$ cat config.mk
export PLATFORM = ihp-sg13g2
export DESIGN_NAME = regfile_wb_arbiter_flat
export DESIGN_NICKNAME = d
export VERILOG_FILES = /design/src/rtl/regfile_wb_arbiter_if.sv /design/src/rtl/regfile_wb_arbiter.sv /design/src/flat_wrapper.sv
export SDC_FILE = /design/constraint.sdc
export NUM_CORES = 1
export LEC_CHECK = 0
export BUFFER_PORTS_ARGS = -buffer_cell sg13g2_buf_2
export CORE_MARGIN = 25
export CORE_UTILIZATION = 50
export DETAILED_ROUTE_END_ITERATION = 12
export PLACE_DENSITY = 0.86
export SLEW_MARGIN = 5
export SYNTH_ARGS = -nofsm -noshare
export SYNTH_HDL_FRONTEND = slang
export SYNTH_SLANG_ARGS = --single-unit
$ cat constraint.sdc
create_clock -name clock -period 2.59 [get_ports clock]
set_input_delay 0.259 -clock clock [delete_from_list [all_inputs] [get_ports clock]]
set_output_delay 0.259 -clock clock [all_outputs]
set_load 0.1 [all_outputs]
$ cat src/rtl/regfile_wb_arbiter_if.sv
// Write-back arbiter bus: ALU (A) and multi-cycle (B) write-back requests,
// decode-stage issue/source fields, register-file write port and scoreboard outputs.
interface regfile_wb_arbiter_if;
    logic        a_valid;
    logic [4:0]  a_rd;
    logic [31:0] a_data;
    logic        a_ready;

    logic        b_valid;
    logic [4:0]  b_rd;
    logic [31:0] b_data;
    logic        b_ready;

    logic        issue_valid;
    logic [4:0]  issue_rd;
    logic [4:0]  rs;
    logic [4:0]  rt;

    logic        wb_we;
    logic [4:0]  wb_rd;
    logic [31:0] wb_data;
    logic        hazard;
    logic [31:0] busy;

    modport master (
        output a_valid, a_rd, a_data, b_valid, b_rd, b_data,
               issue_valid, issue_rd, rs, rt,
        input  a_ready, b_ready, wb_we, wb_rd, wb_data, hazard, busy
    );

    modport slave (
        input  a_valid, a_rd, a_data, b_valid, b_rd, b_data,
               issue_valid, issue_rd, rs, rt,
        output a_ready, b_ready, wb_we, wb_rd, wb_data, hazard, busy
    );
endinterface

$ cat src/rtl/regfile_wb_arbiter.sv
// Shares the register-file write port between the ALU and the multi-cycle unit,
// with starvation protection for the multi-cycle side and a busy-register scoreboard.
module regfile_wb_arbiter #(
    parameter int unsigned STARVE_LIMIT = 4
) (
    input logic            clock,
    input logic            reset,
    regfile_wb_arbiter_if.slave bus
);

    logic [3:0]  starve_cnt;
    logic        starve_mode;
    logic        a_acc;
    logic        b_acc;
    logic [31:0] busy;
    logic [31:0] busy_next;

    always_comb begin
        starve_mode = (starve_cnt == 4'(STARVE_LIMIT));
        bus.a_ready = !starve_mode;
        bus.b_ready = starve_mode || !bus.a_valid;
        a_acc       = bus.a_valid && bus.a_ready;
        b_acc       = bus.b_valid && bus.b_ready;
    end

    always_ff @(posedge clock or posedge reset) begin
        if (reset) begin
            bus.wb_we   <= 1'b0;
            bus.wb_rd   <= '0;
            bus.wb_data <= '0;
        end else if (a_acc) begin
            bus.wb_we   <= (bus.a_rd != '0);
            bus.wb_rd   <= bus.a_rd;
            bus.wb_data <= bus.a_data;
        end else if (b_acc) begin
            bus.wb_we   <= (bus.b_rd != '0);
            bus.wb_rd   <= bus.b_rd;
            bus.wb_data <= bus.b_data;
        end else begin
            bus.wb_we   <= 1'b0;
        end
    end

    always_ff @(posedge clock or posedge reset) begin
        if (reset) begin
            starve_cnt <= '0;
        end else if (!bus.b_valid || b_acc) begin
            starve_cnt <= '0;
        end else if (!starve_mode) begin
            starve_cnt <= starve_cnt + 4'd1;
        end
    end

    // Issue is applied after the clear so a same-register set/clear leaves it busy.
    always_comb begin
        busy_next = busy;
        if (b_acc) begin
            busy_next[bus.b_rd] = 1'b0;
        end
        if (bus.issue_valid) begin
            busy_next[bus.issue_rd] = 1'b1;
        end
        busy_next[0] = 1'b0;
    end

    always_ff @(posedge clock or posedge reset) begin
        if (reset) begin
            busy <= '0;
        end else begin
            busy <= busy_next;
        end
    end

    always_comb begin
        bus.busy   = busy;
        bus.hazard = ((bus.rs != '0) && busy[bus.rs]) ||
                     ((bus.rt != '0) && busy[bus.rt]) ||
                     (bus.issue_valid && busy[bus.issue_rd]);
    end

endmodule

$ cat src/flat_wrapper.sv
// flat-port wrapper written by rule: the top's interface ports become plain ports
module regfile_wb_arbiter_flat 
#(
    parameter int unsigned STARVE_LIMIT = 4
)
  (clock, reset, bus_a_valid, bus_a_rd, bus_a_data, bus_b_valid, bus_b_rd, bus_b_data, bus_issue_valid, bus_issue_rd, bus_rs, bus_rt, bus_a_ready, bus_b_ready, bus_wb_we, bus_wb_rd, bus_wb_data, bus_hazard, bus_busy);
  regfile_wb_arbiter_if bus_i ();
  input logic clock;
  input logic reset;
  input wire logic [$bits(bus_i.a_valid)-1:0] bus_a_valid;
  input wire logic [$bits(bus_i.a_rd)-1:0] bus_a_rd;
  input wire logic [$bits(bus_i.a_data)-1:0] bus_a_data;
  input wire logic [$bits(bus_i.b_valid)-1:0] bus_b_valid;
  input wire logic [$bits(bus_i.b_rd)-1:0] bus_b_rd;
  input wire logic [$bits(bus_i.b_data)-1:0] bus_b_data;
  input wire logic [$bits(bus_i.issue_valid)-1:0] bus_issue_valid;
  input wire logic [$bits(bus_i.issue_rd)-1:0] bus_issue_rd;
  input wire logic [$bits(bus_i.rs)-1:0] bus_rs;
  input wire logic [$bits(bus_i.rt)-1:0] bus_rt;
  output wire logic [$bits(bus_i.a_ready)-1:0] bus_a_ready;
  output wire logic [$bits(bus_i.b_ready)-1:0] bus_b_ready;
  output wire logic [$bits(bus_i.wb_we)-1:0] bus_wb_we;
  output wire logic [$bits(bus_i.wb_rd)-1:0] bus_wb_rd;
  output wire logic [$bits(bus_i.wb_data)-1:0] bus_wb_data;
  output wire logic [$bits(bus_i.hazard)-1:0] bus_hazard;
  output wire logic [$bits(bus_i.busy)-1:0] bus_busy;
  assign bus_i.a_valid = bus_a_valid;
  assign bus_i.a_rd = bus_a_rd;
  assign bus_i.a_data = bus_a_data;
  assign bus_i.b_valid = bus_b_valid;
  assign bus_i.b_rd = bus_b_rd;
  assign bus_i.b_data = bus_b_data;
  assign bus_i.issue_valid = bus_issue_valid;
  assign bus_i.issue_rd = bus_issue_rd;
  assign bus_i.rs = bus_rs;
  assign bus_i.rt = bus_rt;
  assign bus_a_ready = bus_i.a_ready;
  assign bus_b_ready = bus_i.b_ready;
  assign bus_wb_we = bus_i.wb_we;
  assign bus_wb_rd = bus_i.wb_rd;
  assign bus_wb_data = bus_i.wb_data;
  assign bus_hazard = bus_i.hazard;
  assign bus_busy = bus_i.busy;
  regfile_wb_arbiter #(.STARVE_LIMIT(STARVE_LIMIT)) u_core (.clock(clock), .reset(reset), .bus(bus_i));
endmodule
$ cat ihp-sg13g2_excerpts/config.mk
# Excerpt of ihp-sg13g2/config.mk
# A value set with ?= is a default, which the design's own settings replace.
export DONT_USE_CELLS += \
sg13g2_lgcp_1 \
sg13g2_sighold \
sg13g2_slgcp_1 \
sg13g2_dfrbp_2
export MIN_ROUTING_LAYER    ?= Metal2
export MAX_ROUTING_LAYER    ?= Metal5
$ cat ihp-sg13g2_excerpts/tech.lef
# Excerpt of ihp-sg13g2/lef/sg13g2_tech.lef
LAYER Metal2
  TYPE ROUTING ;
  DIRECTION VERTICAL ;
  PITCH 0.48 ;
  WIDTH 0.20 ;
END Metal2
LAYER Metal3
  TYPE ROUTING ;
  DIRECTION HORIZONTAL ;
  PITCH 0.42 ;
  WIDTH 0.20 ;
END Metal3
LAYER Metal4
  TYPE ROUTING ;
  DIRECTION VERTICAL ;
  PITCH 0.48 ;
  WIDTH 0.20 ;
END Metal4
LAYER Metal5
  TYPE ROUTING ;
  DIRECTION HORIZONTAL ;
  PITCH 0.42 ;
  WIDTH 0.20 ;
END Metal5
# Excerpt of ihp-sg13g2/lef/sg13g2_stdcell.lef
SITE CoreSite
  CLASS CORE ;
  SIZE 0.48 BY 3.78 ;
END CoreSite
$ cat ihp-sg13g2_excerpts/setRC.tcl
# Excerpt of ihp-sg13g2/setRC.tcl
# kohm/um and pF/um, for estimates until the routed wires are extracted.
set_layer_rc -layer Metal2 -resistance 2.53519E-03 -capacitance 1.69121E-04
set_layer_rc -layer Metal3 -resistance 1.54329E-03 -capacitance 1.82832E-04
set_layer_rc -layer Metal4 -resistance 6.31424E-04 -capacitance 1.66454E-04
set_layer_rc -layer Metal5 -resistance 6.84051E-04 -capacitance 8.57431E-05
set_wire_rc -signal -resistance 2.07259E-03 -capacitance 1.73072E-04
set_wire_rc -clock -resistance 2.48603E-03 -capacitance 1.44812E-04
$ cat ihp-sg13g2_excerpts/cells.lib
/* Excerpt of the cell library that the flow read, with its values unchanged. It holds, for a
   selection of cell families, the type with the most total area after synthesis. Some cells of the
   worst setup path after synthesis are included. Delay tables are given for some arcs of that path,
   cut to the rows and columns near its slews and loads. Where several tables fit an arc's edges,
   the slowest sets its delay; tables that set no delay on this path are left out. Other cells,
   attributes and tables are omitted. */
/* ihp-sg13g2/lib/sg13g2_stdcell_typ_1p20V_25C.lib */
library (sg13g2_stdcell_typ_1p20V_25C) {
  delay_model : table_lookup;
  capacitive_load_unit (1,pf);
  leakage_power_unit : "1pW";
  time_unit : "1ns";
  voltage_unit : "1V";
  input_threshold_pct_fall : 50;
  input_threshold_pct_rise : 50;
  nom_temperature : 25;
  nom_voltage : 1.2;
  output_threshold_pct_fall : 50;
  output_threshold_pct_rise : 50;
  slew_lower_threshold_pct_fall : 20;
  slew_lower_threshold_pct_rise : 20;
  slew_upper_threshold_pct_fall : 80;
  slew_upper_threshold_pct_rise : 80;
  operating_conditions (sg13g2_stdcell_typ_1p20V_25C) {
    process : 1;
    temperature : 25;
    voltage : 1.2;
  }
  lu_table_template (TIMING_DELAY_7x7ds1) {
    variable_1 : input_net_transition;
    variable_2 : total_output_net_capacitance;
  }
  cell (sg13g2_a21oi_1) {
    area : 9.072;
    cell_leakage_power : 114.477;
    pin (Y) {
      direction : "output";
      function : "!((A1*A2)+B1)";
    }
    pin (A1) {
      direction : "input";
      capacitance : 0.00301392;
      rise_capacitance : 0.00298592;
      fall_capacitance : 0.00304192;
    }
    pin (A2) {
      direction : "input";
      capacitance : 0.00304949;
      rise_capacitance : 0.00309582;
      fall_capacitance : 0.00300316;
    }
    pin (B1) {
      direction : "input";
      capacitance : 0.00287829;
      rise_capacitance : 0.0029488;
      fall_capacitance : 0.00280779;
    }
  }
  cell (sg13g2_a221oi_1) {
    area : 14.5152;
    pin (Y) {
      direction : "output";
      function : "!((A1*A2)+(B1*B2)+C1)";
      timing () {
        related_pin : "C1";
        timing_sense : negative_unate;
        timing_type : combinational;
        when : "(!A1 * !A2 * B1 * !B2)";
        cell_fall (TIMING_DELAY_7x7ds1) {
          index_1 ("0.0186, 0.0966");
          index_2 ("0.001, 0.0234");
          values ( \
            "0.0251661, 0.0766591", \
            "0.0502462, 0.123242" \
          );
        }
      }
    }
    pin (A1) {
      direction : "input";
      capacitance : 0.00296655;
      rise_capacitance : 0.00294125;
      fall_capacitance : 0.00299185;
    }
    pin (A2) {
      direction : "input";
      capacitance : 0.00300247;
      rise_capacitance : 0.00305076;
      fall_capacitance : 0.00295419;
    }
    pin (B1) {
      direction : "input";
      capacitance : 0.00292453;
      rise_capacitance : 0.00291621;
      fall_capacitance : 0.00293285;
    }
    pin (B2) {
      direction : "input";
      capacitance : 0.00302059;
      rise_capacitance : 0.00308525;
      fall_capacitance : 0.00295594;
    }
    pin (C1) {
      direction : "input";
      capacitance : 0.0028559;
      rise_capacitance : 0.00293337;
      fall_capacitance : 0.00277843;
    }
  }
  cell (sg13g2_dfrbpq_1) {
    area : 48.9888;
    cell_leakage_power : 510.516;
    pin (Q) {
      direction : "output";
      function : "IQ";
      timing () {
        related_pin : "CLK";
        timing_sense : non_unate;
        timing_type : rising_edge;
        cell_rise (TIMING_DELAY_7x7ds1) {
          index_1 ("0.0186, 0.0966");
          index_2 ("0.0648, 0.108, 0.18");
          values ( \
            "0.336742, 0.456284, 0.655461", \
            "0.374646, 0.494267, 0.693571" \
          );
        }
      }
    }
    pin (CLK) {
      direction : "input";
      capacitance : 0.00276968;
      rise_capacitance : 0.00296935;
      fall_capacitance : 0.00253673;
    }
    pin (D) {
      direction : "input";
      capacitance : 0.00141962;
      rise_capacitance : 0.00140953;
      fall_capacitance : 0.00142972;
    }
    pin (RESET_B) {
      direction : "input";
      capacitance : 0.00508666;
      rise_capacitance : 0.00509659;
      fall_capacitance : 0.00507838;
    }
    ff (IQ,IQN) {
      clear : "RESET_B'";
      clocked_on : "CLK";
      next_state : "D";
    }
  }
  cell (sg13g2_mux4_1) {
    area : 38.1024;
    cell_leakage_power : 464.975;
    pin (X) {
      direction : "output";
      function : "(A0*(!S0*!S1))+(A1*(S0*!S1))+(A2*(!S0*S1))+(A3*(S0*S1))";
      timing () {
        related_pin : "A2";
        timing_sense : positive_unate;
        timing_type : combinational;
        cell_rise (TIMING_DELAY_7x7ds1) {
          index_1 ("0.3294, 0.6408");
          index_2 ("0.001, 0.0234");
          values ( \
            "0.24978, 0.334543", \
            "0.31958, 0.409472" \
          );
        }
      }
    }
    pin (A0) {
      direction : "input";
      capacitance : 0.0027824;
      rise_capacitance : 0.00282588;
      fall_capacitance : 0.00273892;
    }
    pin (A1) {
      direction : "input";
      capacitance : 0.00275974;
      rise_capacitance : 0.00280055;
      fall_capacitance : 0.00271894;
    }
    pin (A2) {
      direction : "input";
      capacitance : 0.00278105;
      rise_capacitance : 0.0028228;
      fall_capacitance : 0.0027393;
    }
    pin (A3) {
      direction : "input";
      capacitance : 0.00284281;
      rise_capacitance : 0.00288339;
      fall_capacitance : 0.00280222;
    }
    pin (S0) {
      direction : "input";
      capacitance : 0.00824878;
      rise_capacitance : 0.00983066;
      fall_capacitance : 0.0066669;
    }
    pin (S1) {
      direction : "input";
      capacitance : 0.00501805;
      rise_capacitance : 0.0050733;
      fall_capacitance : 0.0049628;
    }
  }
  cell (sg13g2_nor2b_1) {
    area : 9.072;
    cell_leakage_power : 130.258;
    pin (Y) {
      direction : "output";
      function : "!(A+!B_N)";
      timing () {
        related_pin : "B_N";
        timing_sense : positive_unate;
        timing_type : combinational;
        cell_rise (TIMING_DELAY_7x7ds1) {
          index_1 ("0.0186, 0.0966");
          index_2 ("0.001, 0.0234, 0.039");
          values ( \
            "0.0718906, 0.203199, 0.292994", \
            "0.105429, 0.236985, 0.327056" \
          );
        }
      }
    }
    pin (A) {
      direction : "input";
      capacitance : 0.00292348;
      rise_capacitance : 0.00299738;
      fall_capacitance : 0.00284958;
    }
    pin (B_N) {
      direction : "input";
      capacitance : 0.00226593;
      rise_capacitance : 0.00229613;
      fall_capacitance : 0.00223574;
    }
  }
  cell (sg13g2_o21ai_1) {
    area : 9.072;
    cell_leakage_power : 126.64;
    pin (Y) {
      direction : "output";
      function : "!((A1+A2)*B1)";
      timing () {
        related_pin : "A2";
        timing_sense : negative_unate;
        timing_type : combinational;
        cell_rise (TIMING_DELAY_7x7ds1) {
          index_1 ("0.0186, 0.0966");
          index_2 ("0.0648, 0.108");
          values ( \
            "0.501108, 0.797254", \
            "0.537206, 0.834034" \
          );
        }
      }
    }
    pin (A1) {
      direction : "input";
      capacitance : 0.00337155;
      rise_capacitance : 0.00346418;
      fall_capacitance : 0.00327892;
    }
    pin (A2) {
      direction : "input";
      capacitance : 0.0033406;
      rise_capacitance : 0.00352754;
      fall_capacitance : 0.00315366;
    }
    pin (B1) {
      direction : "input";
      capacitance : 0.00320963;
      rise_capacitance : 0.00329962;
      fall_capacitance : 0.00311964;
    }
  }
}
# --- Cells and area after synthesis, for the excerpt's cell types ---
synth_cell_usage:
  columns: ["lib_cell", "count", "total_area_um2"]
  rows:
  - ["dfrbpq_1", 73, 3576.2]
  - ["a21oi_1", 80, 725.8]
  - ["o21ai_1", 68, 616.9]
  - ["mux4_1", 13, 495.3]
  - ["nor2b_1", 52, 471.7]
  - ["a221oi_1", 4, 58.1]
  - ["other types (24)", 186, 1774.4]
  - ["all cells", 476, 7718.4]

# --- Slew, load and delay along the worst setup path after synthesis ---
# Ideal clock, no wire load.
synth_path_start:
  path_type: "flip-flop to output port"
  launch_clk_at_ns: 0.0000
synth_arcs:
  columns: ["lib_cell", "arc", "edge_in_out", "input_slew_ns", "fanout", "load_cap_pF", "arc_delay_ns"]
  rows:
  - ["dfrbpq_1", "CLK->Q", "rise->rise", 0.0000, 5, 0.1120, 0.4582]
  - ["mux4_1", "A2->X", "rise->rise", 0.4582, 1, 0.0023, 0.2837]
  - ["nor2b_1", "B_N->Y", "rise->rise", 0.0386, 1, 0.0029, 0.0918]
  - ["a221oi_1", "C1->Y", "rise->fall", 0.0597, 1, 0.0032, 0.0444]
  - ["o21ai_1", "A2->Y", "fall->rise", 0.0698, 1, 0.1000, 0.7665]
synth_path_end:
  arrival_time_ns: 1.6446
  required_time_ns: 2.3310
  slack_ns: 0.6864

==> reports/metrics.csv <==
stage,metric,value,unit
global_routing,global-route wire length before repair,30.7,mm
pwr,Gate power share,0.305,
global_routing,number of global-route vias before repair,4231,
timing,setup TNS,0,ns
timing,Final period util,0.720,
setup_path,CP startpoint kind,primary input,
clock_network,Clock Sinks,73,
hold_path,Worst Hold Class,in -> reg,
layout,layout cell share with drive strength beyond 1,0.276,
drt,drt wl/cell,30.8,µm
drt,vias,4218,
floorplan,die area,30400,µm²
status,outcome,"finished, violations left",
layout,# diodes,0,
global_routing,largest net degree at the start of global routing,17,
status,violated checks,max-fanout violations,
clock_network,TritonCTS clock tree,built,
timing,Fin Clk Skew,0.00396,ns
layout,Final Core Density,0.643,
placement,placed cell count,643,
drt,drt pass-1 iters,5,
drt,vias per std cell,6.32,
setup_path,data required time of the critical path,2.33,ns
placement,Post-DP HPWL,17.0,mm
clock_network,CTS Buf Count,17,
floorplan,initial core utilization,0.517,
setup_path,Buf/Inv on CP,4,
synthesis,"Net Count, Synth",570,
placement,Post-DP Area,9170,µm²
drt,DRT Wirelength,20.5,mm
synthesis,library cells used by synthesis,30,
pwr,pwr dens,392,nW/µm²
layout,fillers,748,
synthesis,Synth Cell Area,7720,µm²
placement,port buffer count,165,
layout,layout overhead on the synthesized area,24.4,%
setup_path,kind of critical path,in -> out,
setup_path,crit path capture type,output pin,
setup_path,crit-path max cell delay,0.23,ns
floorplan,site row count,32,
clock_network,H-tree depth,4,
clock_network,cts hold-fix bufs,0,
floorplan,Die W,174,µm
run,max cap viols,0,
timing,RSZ-0062 raised after global routing,no,
synthesis,top_reg_cell synth,dfrbpq_1,
drt,Iter 0 DRT Violations,254,
setup_path,crit-path cells,"buf_2, buf_1, buf_1, mux2_1, nand3_1, nand4_1, a221oi_1, o21ai_1, buf_2",
synthesis,register area share after synthesis,0.463,
floorplan,Core Area,14900,µm²
floorplan,Tapcells,0,
synthesis,#FFs+latches synth,73,
pwr,sequential power share,0.490,
timing,Hold Fails Final Rpt,0,
synthesis,yosys synthesis warning count,1,
clock_network,Post-CTS Setup Bufs,0,
floorplan,Ports,167,
layout,fin cells,667,
setup_path,slowest cell on the critical path,buf_1,
pwr,Int Pwr,2.49,mW
global_routing,initial antenna violation count,0,
drt,Residual DRC,0,
timing,Least-Margin Pin Slew,0.582,ns
clock_network,post-CTS sizing,0,
layout,Multi-input gate area,3740,µm²
setup_path,Worst EP arrival,1.61,ns
clock_network,Clock transition at path regs,0.03,ns
pwr,leakage,399,nW
clock_network,clock buffer depth,2,
layout,Final Cell Area,9600,µm²
layout,register area,3580,µm²
timing,max-fanout violation count,1,
timing,FMAX,536,MHz
pwr,NetSw,1.27,mW
pwr,maximum vdd drop,7.15,mV
drt,Detail Route Antenna Nets,0,
layout,Final nets,756,
setup_path,"CP delay by family, top",buffers and inverters,
floorplan,Vert. Die Dim,174,µm
synthesis,syn_area_per_cell,16.2,µm²
timing,crit path time final,1.87,ns
clock_network,Clock Latency Late Sink,0.33,ns
global_routing,gr usage total,0.0890,
clock_network,clock root cell,buf_4,
global_routing,grt ovf,0,
synthesis,Syn Inst Count,476,
setup_path,"Max FO, Critical Path",8,
pwr,Clock Power Share,0.205,
placement,GPL Wtd Cong,0.609,
timing,Max Slew Vio Count,0,
timing,Final Setup Violations,0,
pwr,sw frac,0.338,
timing,Relative slew margins,0.768,
-- final timing paths --
kind | from | end | slack (ns) | depth (start not counted)
setup reg to reg | u_core.starve_cnt[0] | u_core.bus.busy[15] | 1.04 | 5
hold reg to reg | u_core.starve_cnt[0] | u_core.starve_cnt[0] | 0.32 | 1
setup / recovery | bus_issue_rd[0] | bus_hazard | 0.72 | 9
max in group asynchronous | reset | u_core.bus.wb_data[18] | 1.77 | 4
hold / removal | bus_a_data[5] | u_core.bus.wb_data[5] | 0.10 | 3
min in group asynchronous | reset | u_core.bus.busy[4] | 0.28 | 2
-- registers in the layout (all words and copies together), names as in the netlist --
| signal | cells |
|---|---|
| u_core.bus.wb_rd | 5 |
| u_core.bus.busy | 31 |
| u_core.bus.wb_we | 1 |
| u_core.starve_cnt | 4 |
| u_core.bus.wb_data | 32 |
-- layout by cell type, fill, tap and decap left out, types with 2 or more instances in the layout --
cell type	Yosys	layout
nand2_1	13	13
nand3b_1	6	6
xnor2_1	2	2
nor4_1	4	4
buf_8	0	16
dfrbpq_1	73	73
nor2b_1	52	52
buf_2	13	165
mux2_1	16	16
nand2b_1	17	17
nand3_1	15	15
mux4_1	13	13
inv_1	5	12
or2_1	2	2
and3_1	2	2
nor2_1	45	45
a21oi_1	80	80
o21ai_1	68	68
buf_1	25	45
nand4_1	5	5
nor3_1	2	2
a221oi_1	4	4
a21o_1	2	2
-- layer usage --
layer	part of all wire	global-route usage	wire length [µm]	vias up
Metal5	0.00058	0	12	-
Metal4	0.032	0.00101	661	3
Metal3	0.50	0.158	10400	151
Metal2	0.46	0.202	9510	1948
Metal1	-	-	-	2116
-- worst min-delay path, cell delays in order --
cell	delay [ns]
buf_2	0.06
nor2_1	0.06
a21oi_1	0.03
-- final cells by class --
cell class | instances | area share
tie | 1 | 0.000756
timing repair buffer | 210 | 0.190
clock buffer | 17 | 0.0408
sequential | 73 | 0.373
inverter | 5 | 0.00284
clock inverter | 7 | 0.00397
multi-input combinational | 354 | 0.389
-- kinds of logic after synthesis --
kind of cell,share of synthesized area
XOR/XNOR,0.00564
flip-flops,0.463
other,0.000940
buffers and inverters,0.0517
AND/OR/NAND/NOR,0.190
AO/OA/AOI/OAI,0.186
multiplexers,0.102
-- synthesized netlist by cell type, types with 6 or more instances --
master    instances  area (µm²)
nand3b_1          6        76.2
nor2b_1          52         472
buf_2            13         118
nand2_1          13        94.3
mux2_1           16         290
a21oi_1          80         726
buf_1            25         181
nand2b_1         17         154
mux4_1           13         495
nand3_1          15         136
dfrbpq_1         73        3580
o21ai_1          68         617
nor2_1           45         327
-- power by group through the flow --
stage               clock network [mW]  logic [mW]  registers, mW
global placement                     0        1.13           1.84
finish                           0.772        1.15           1.84
floorplan                            0       0.328           2.37
global route                     0.833        1.20           1.86
CTS                              0.782        1.15           1.84
detailed placement                   0        1.14           1.85
-- per-stage QoR --
stage	total power, mW	hold WS [ns]	setup WS [ns]
2_1_floorplan	2.70	0.276	0.686
3_3_place_gp	2.97	0.292	0.812
3_5_place_dp	2.99	0.311	0.779
4_1_cts	3.77	0.0897	0.770
5_1_grt	3.89	0.0750	0.638
6_report	3.76	0.105	0.724
(Power assumes the default switching activity.)
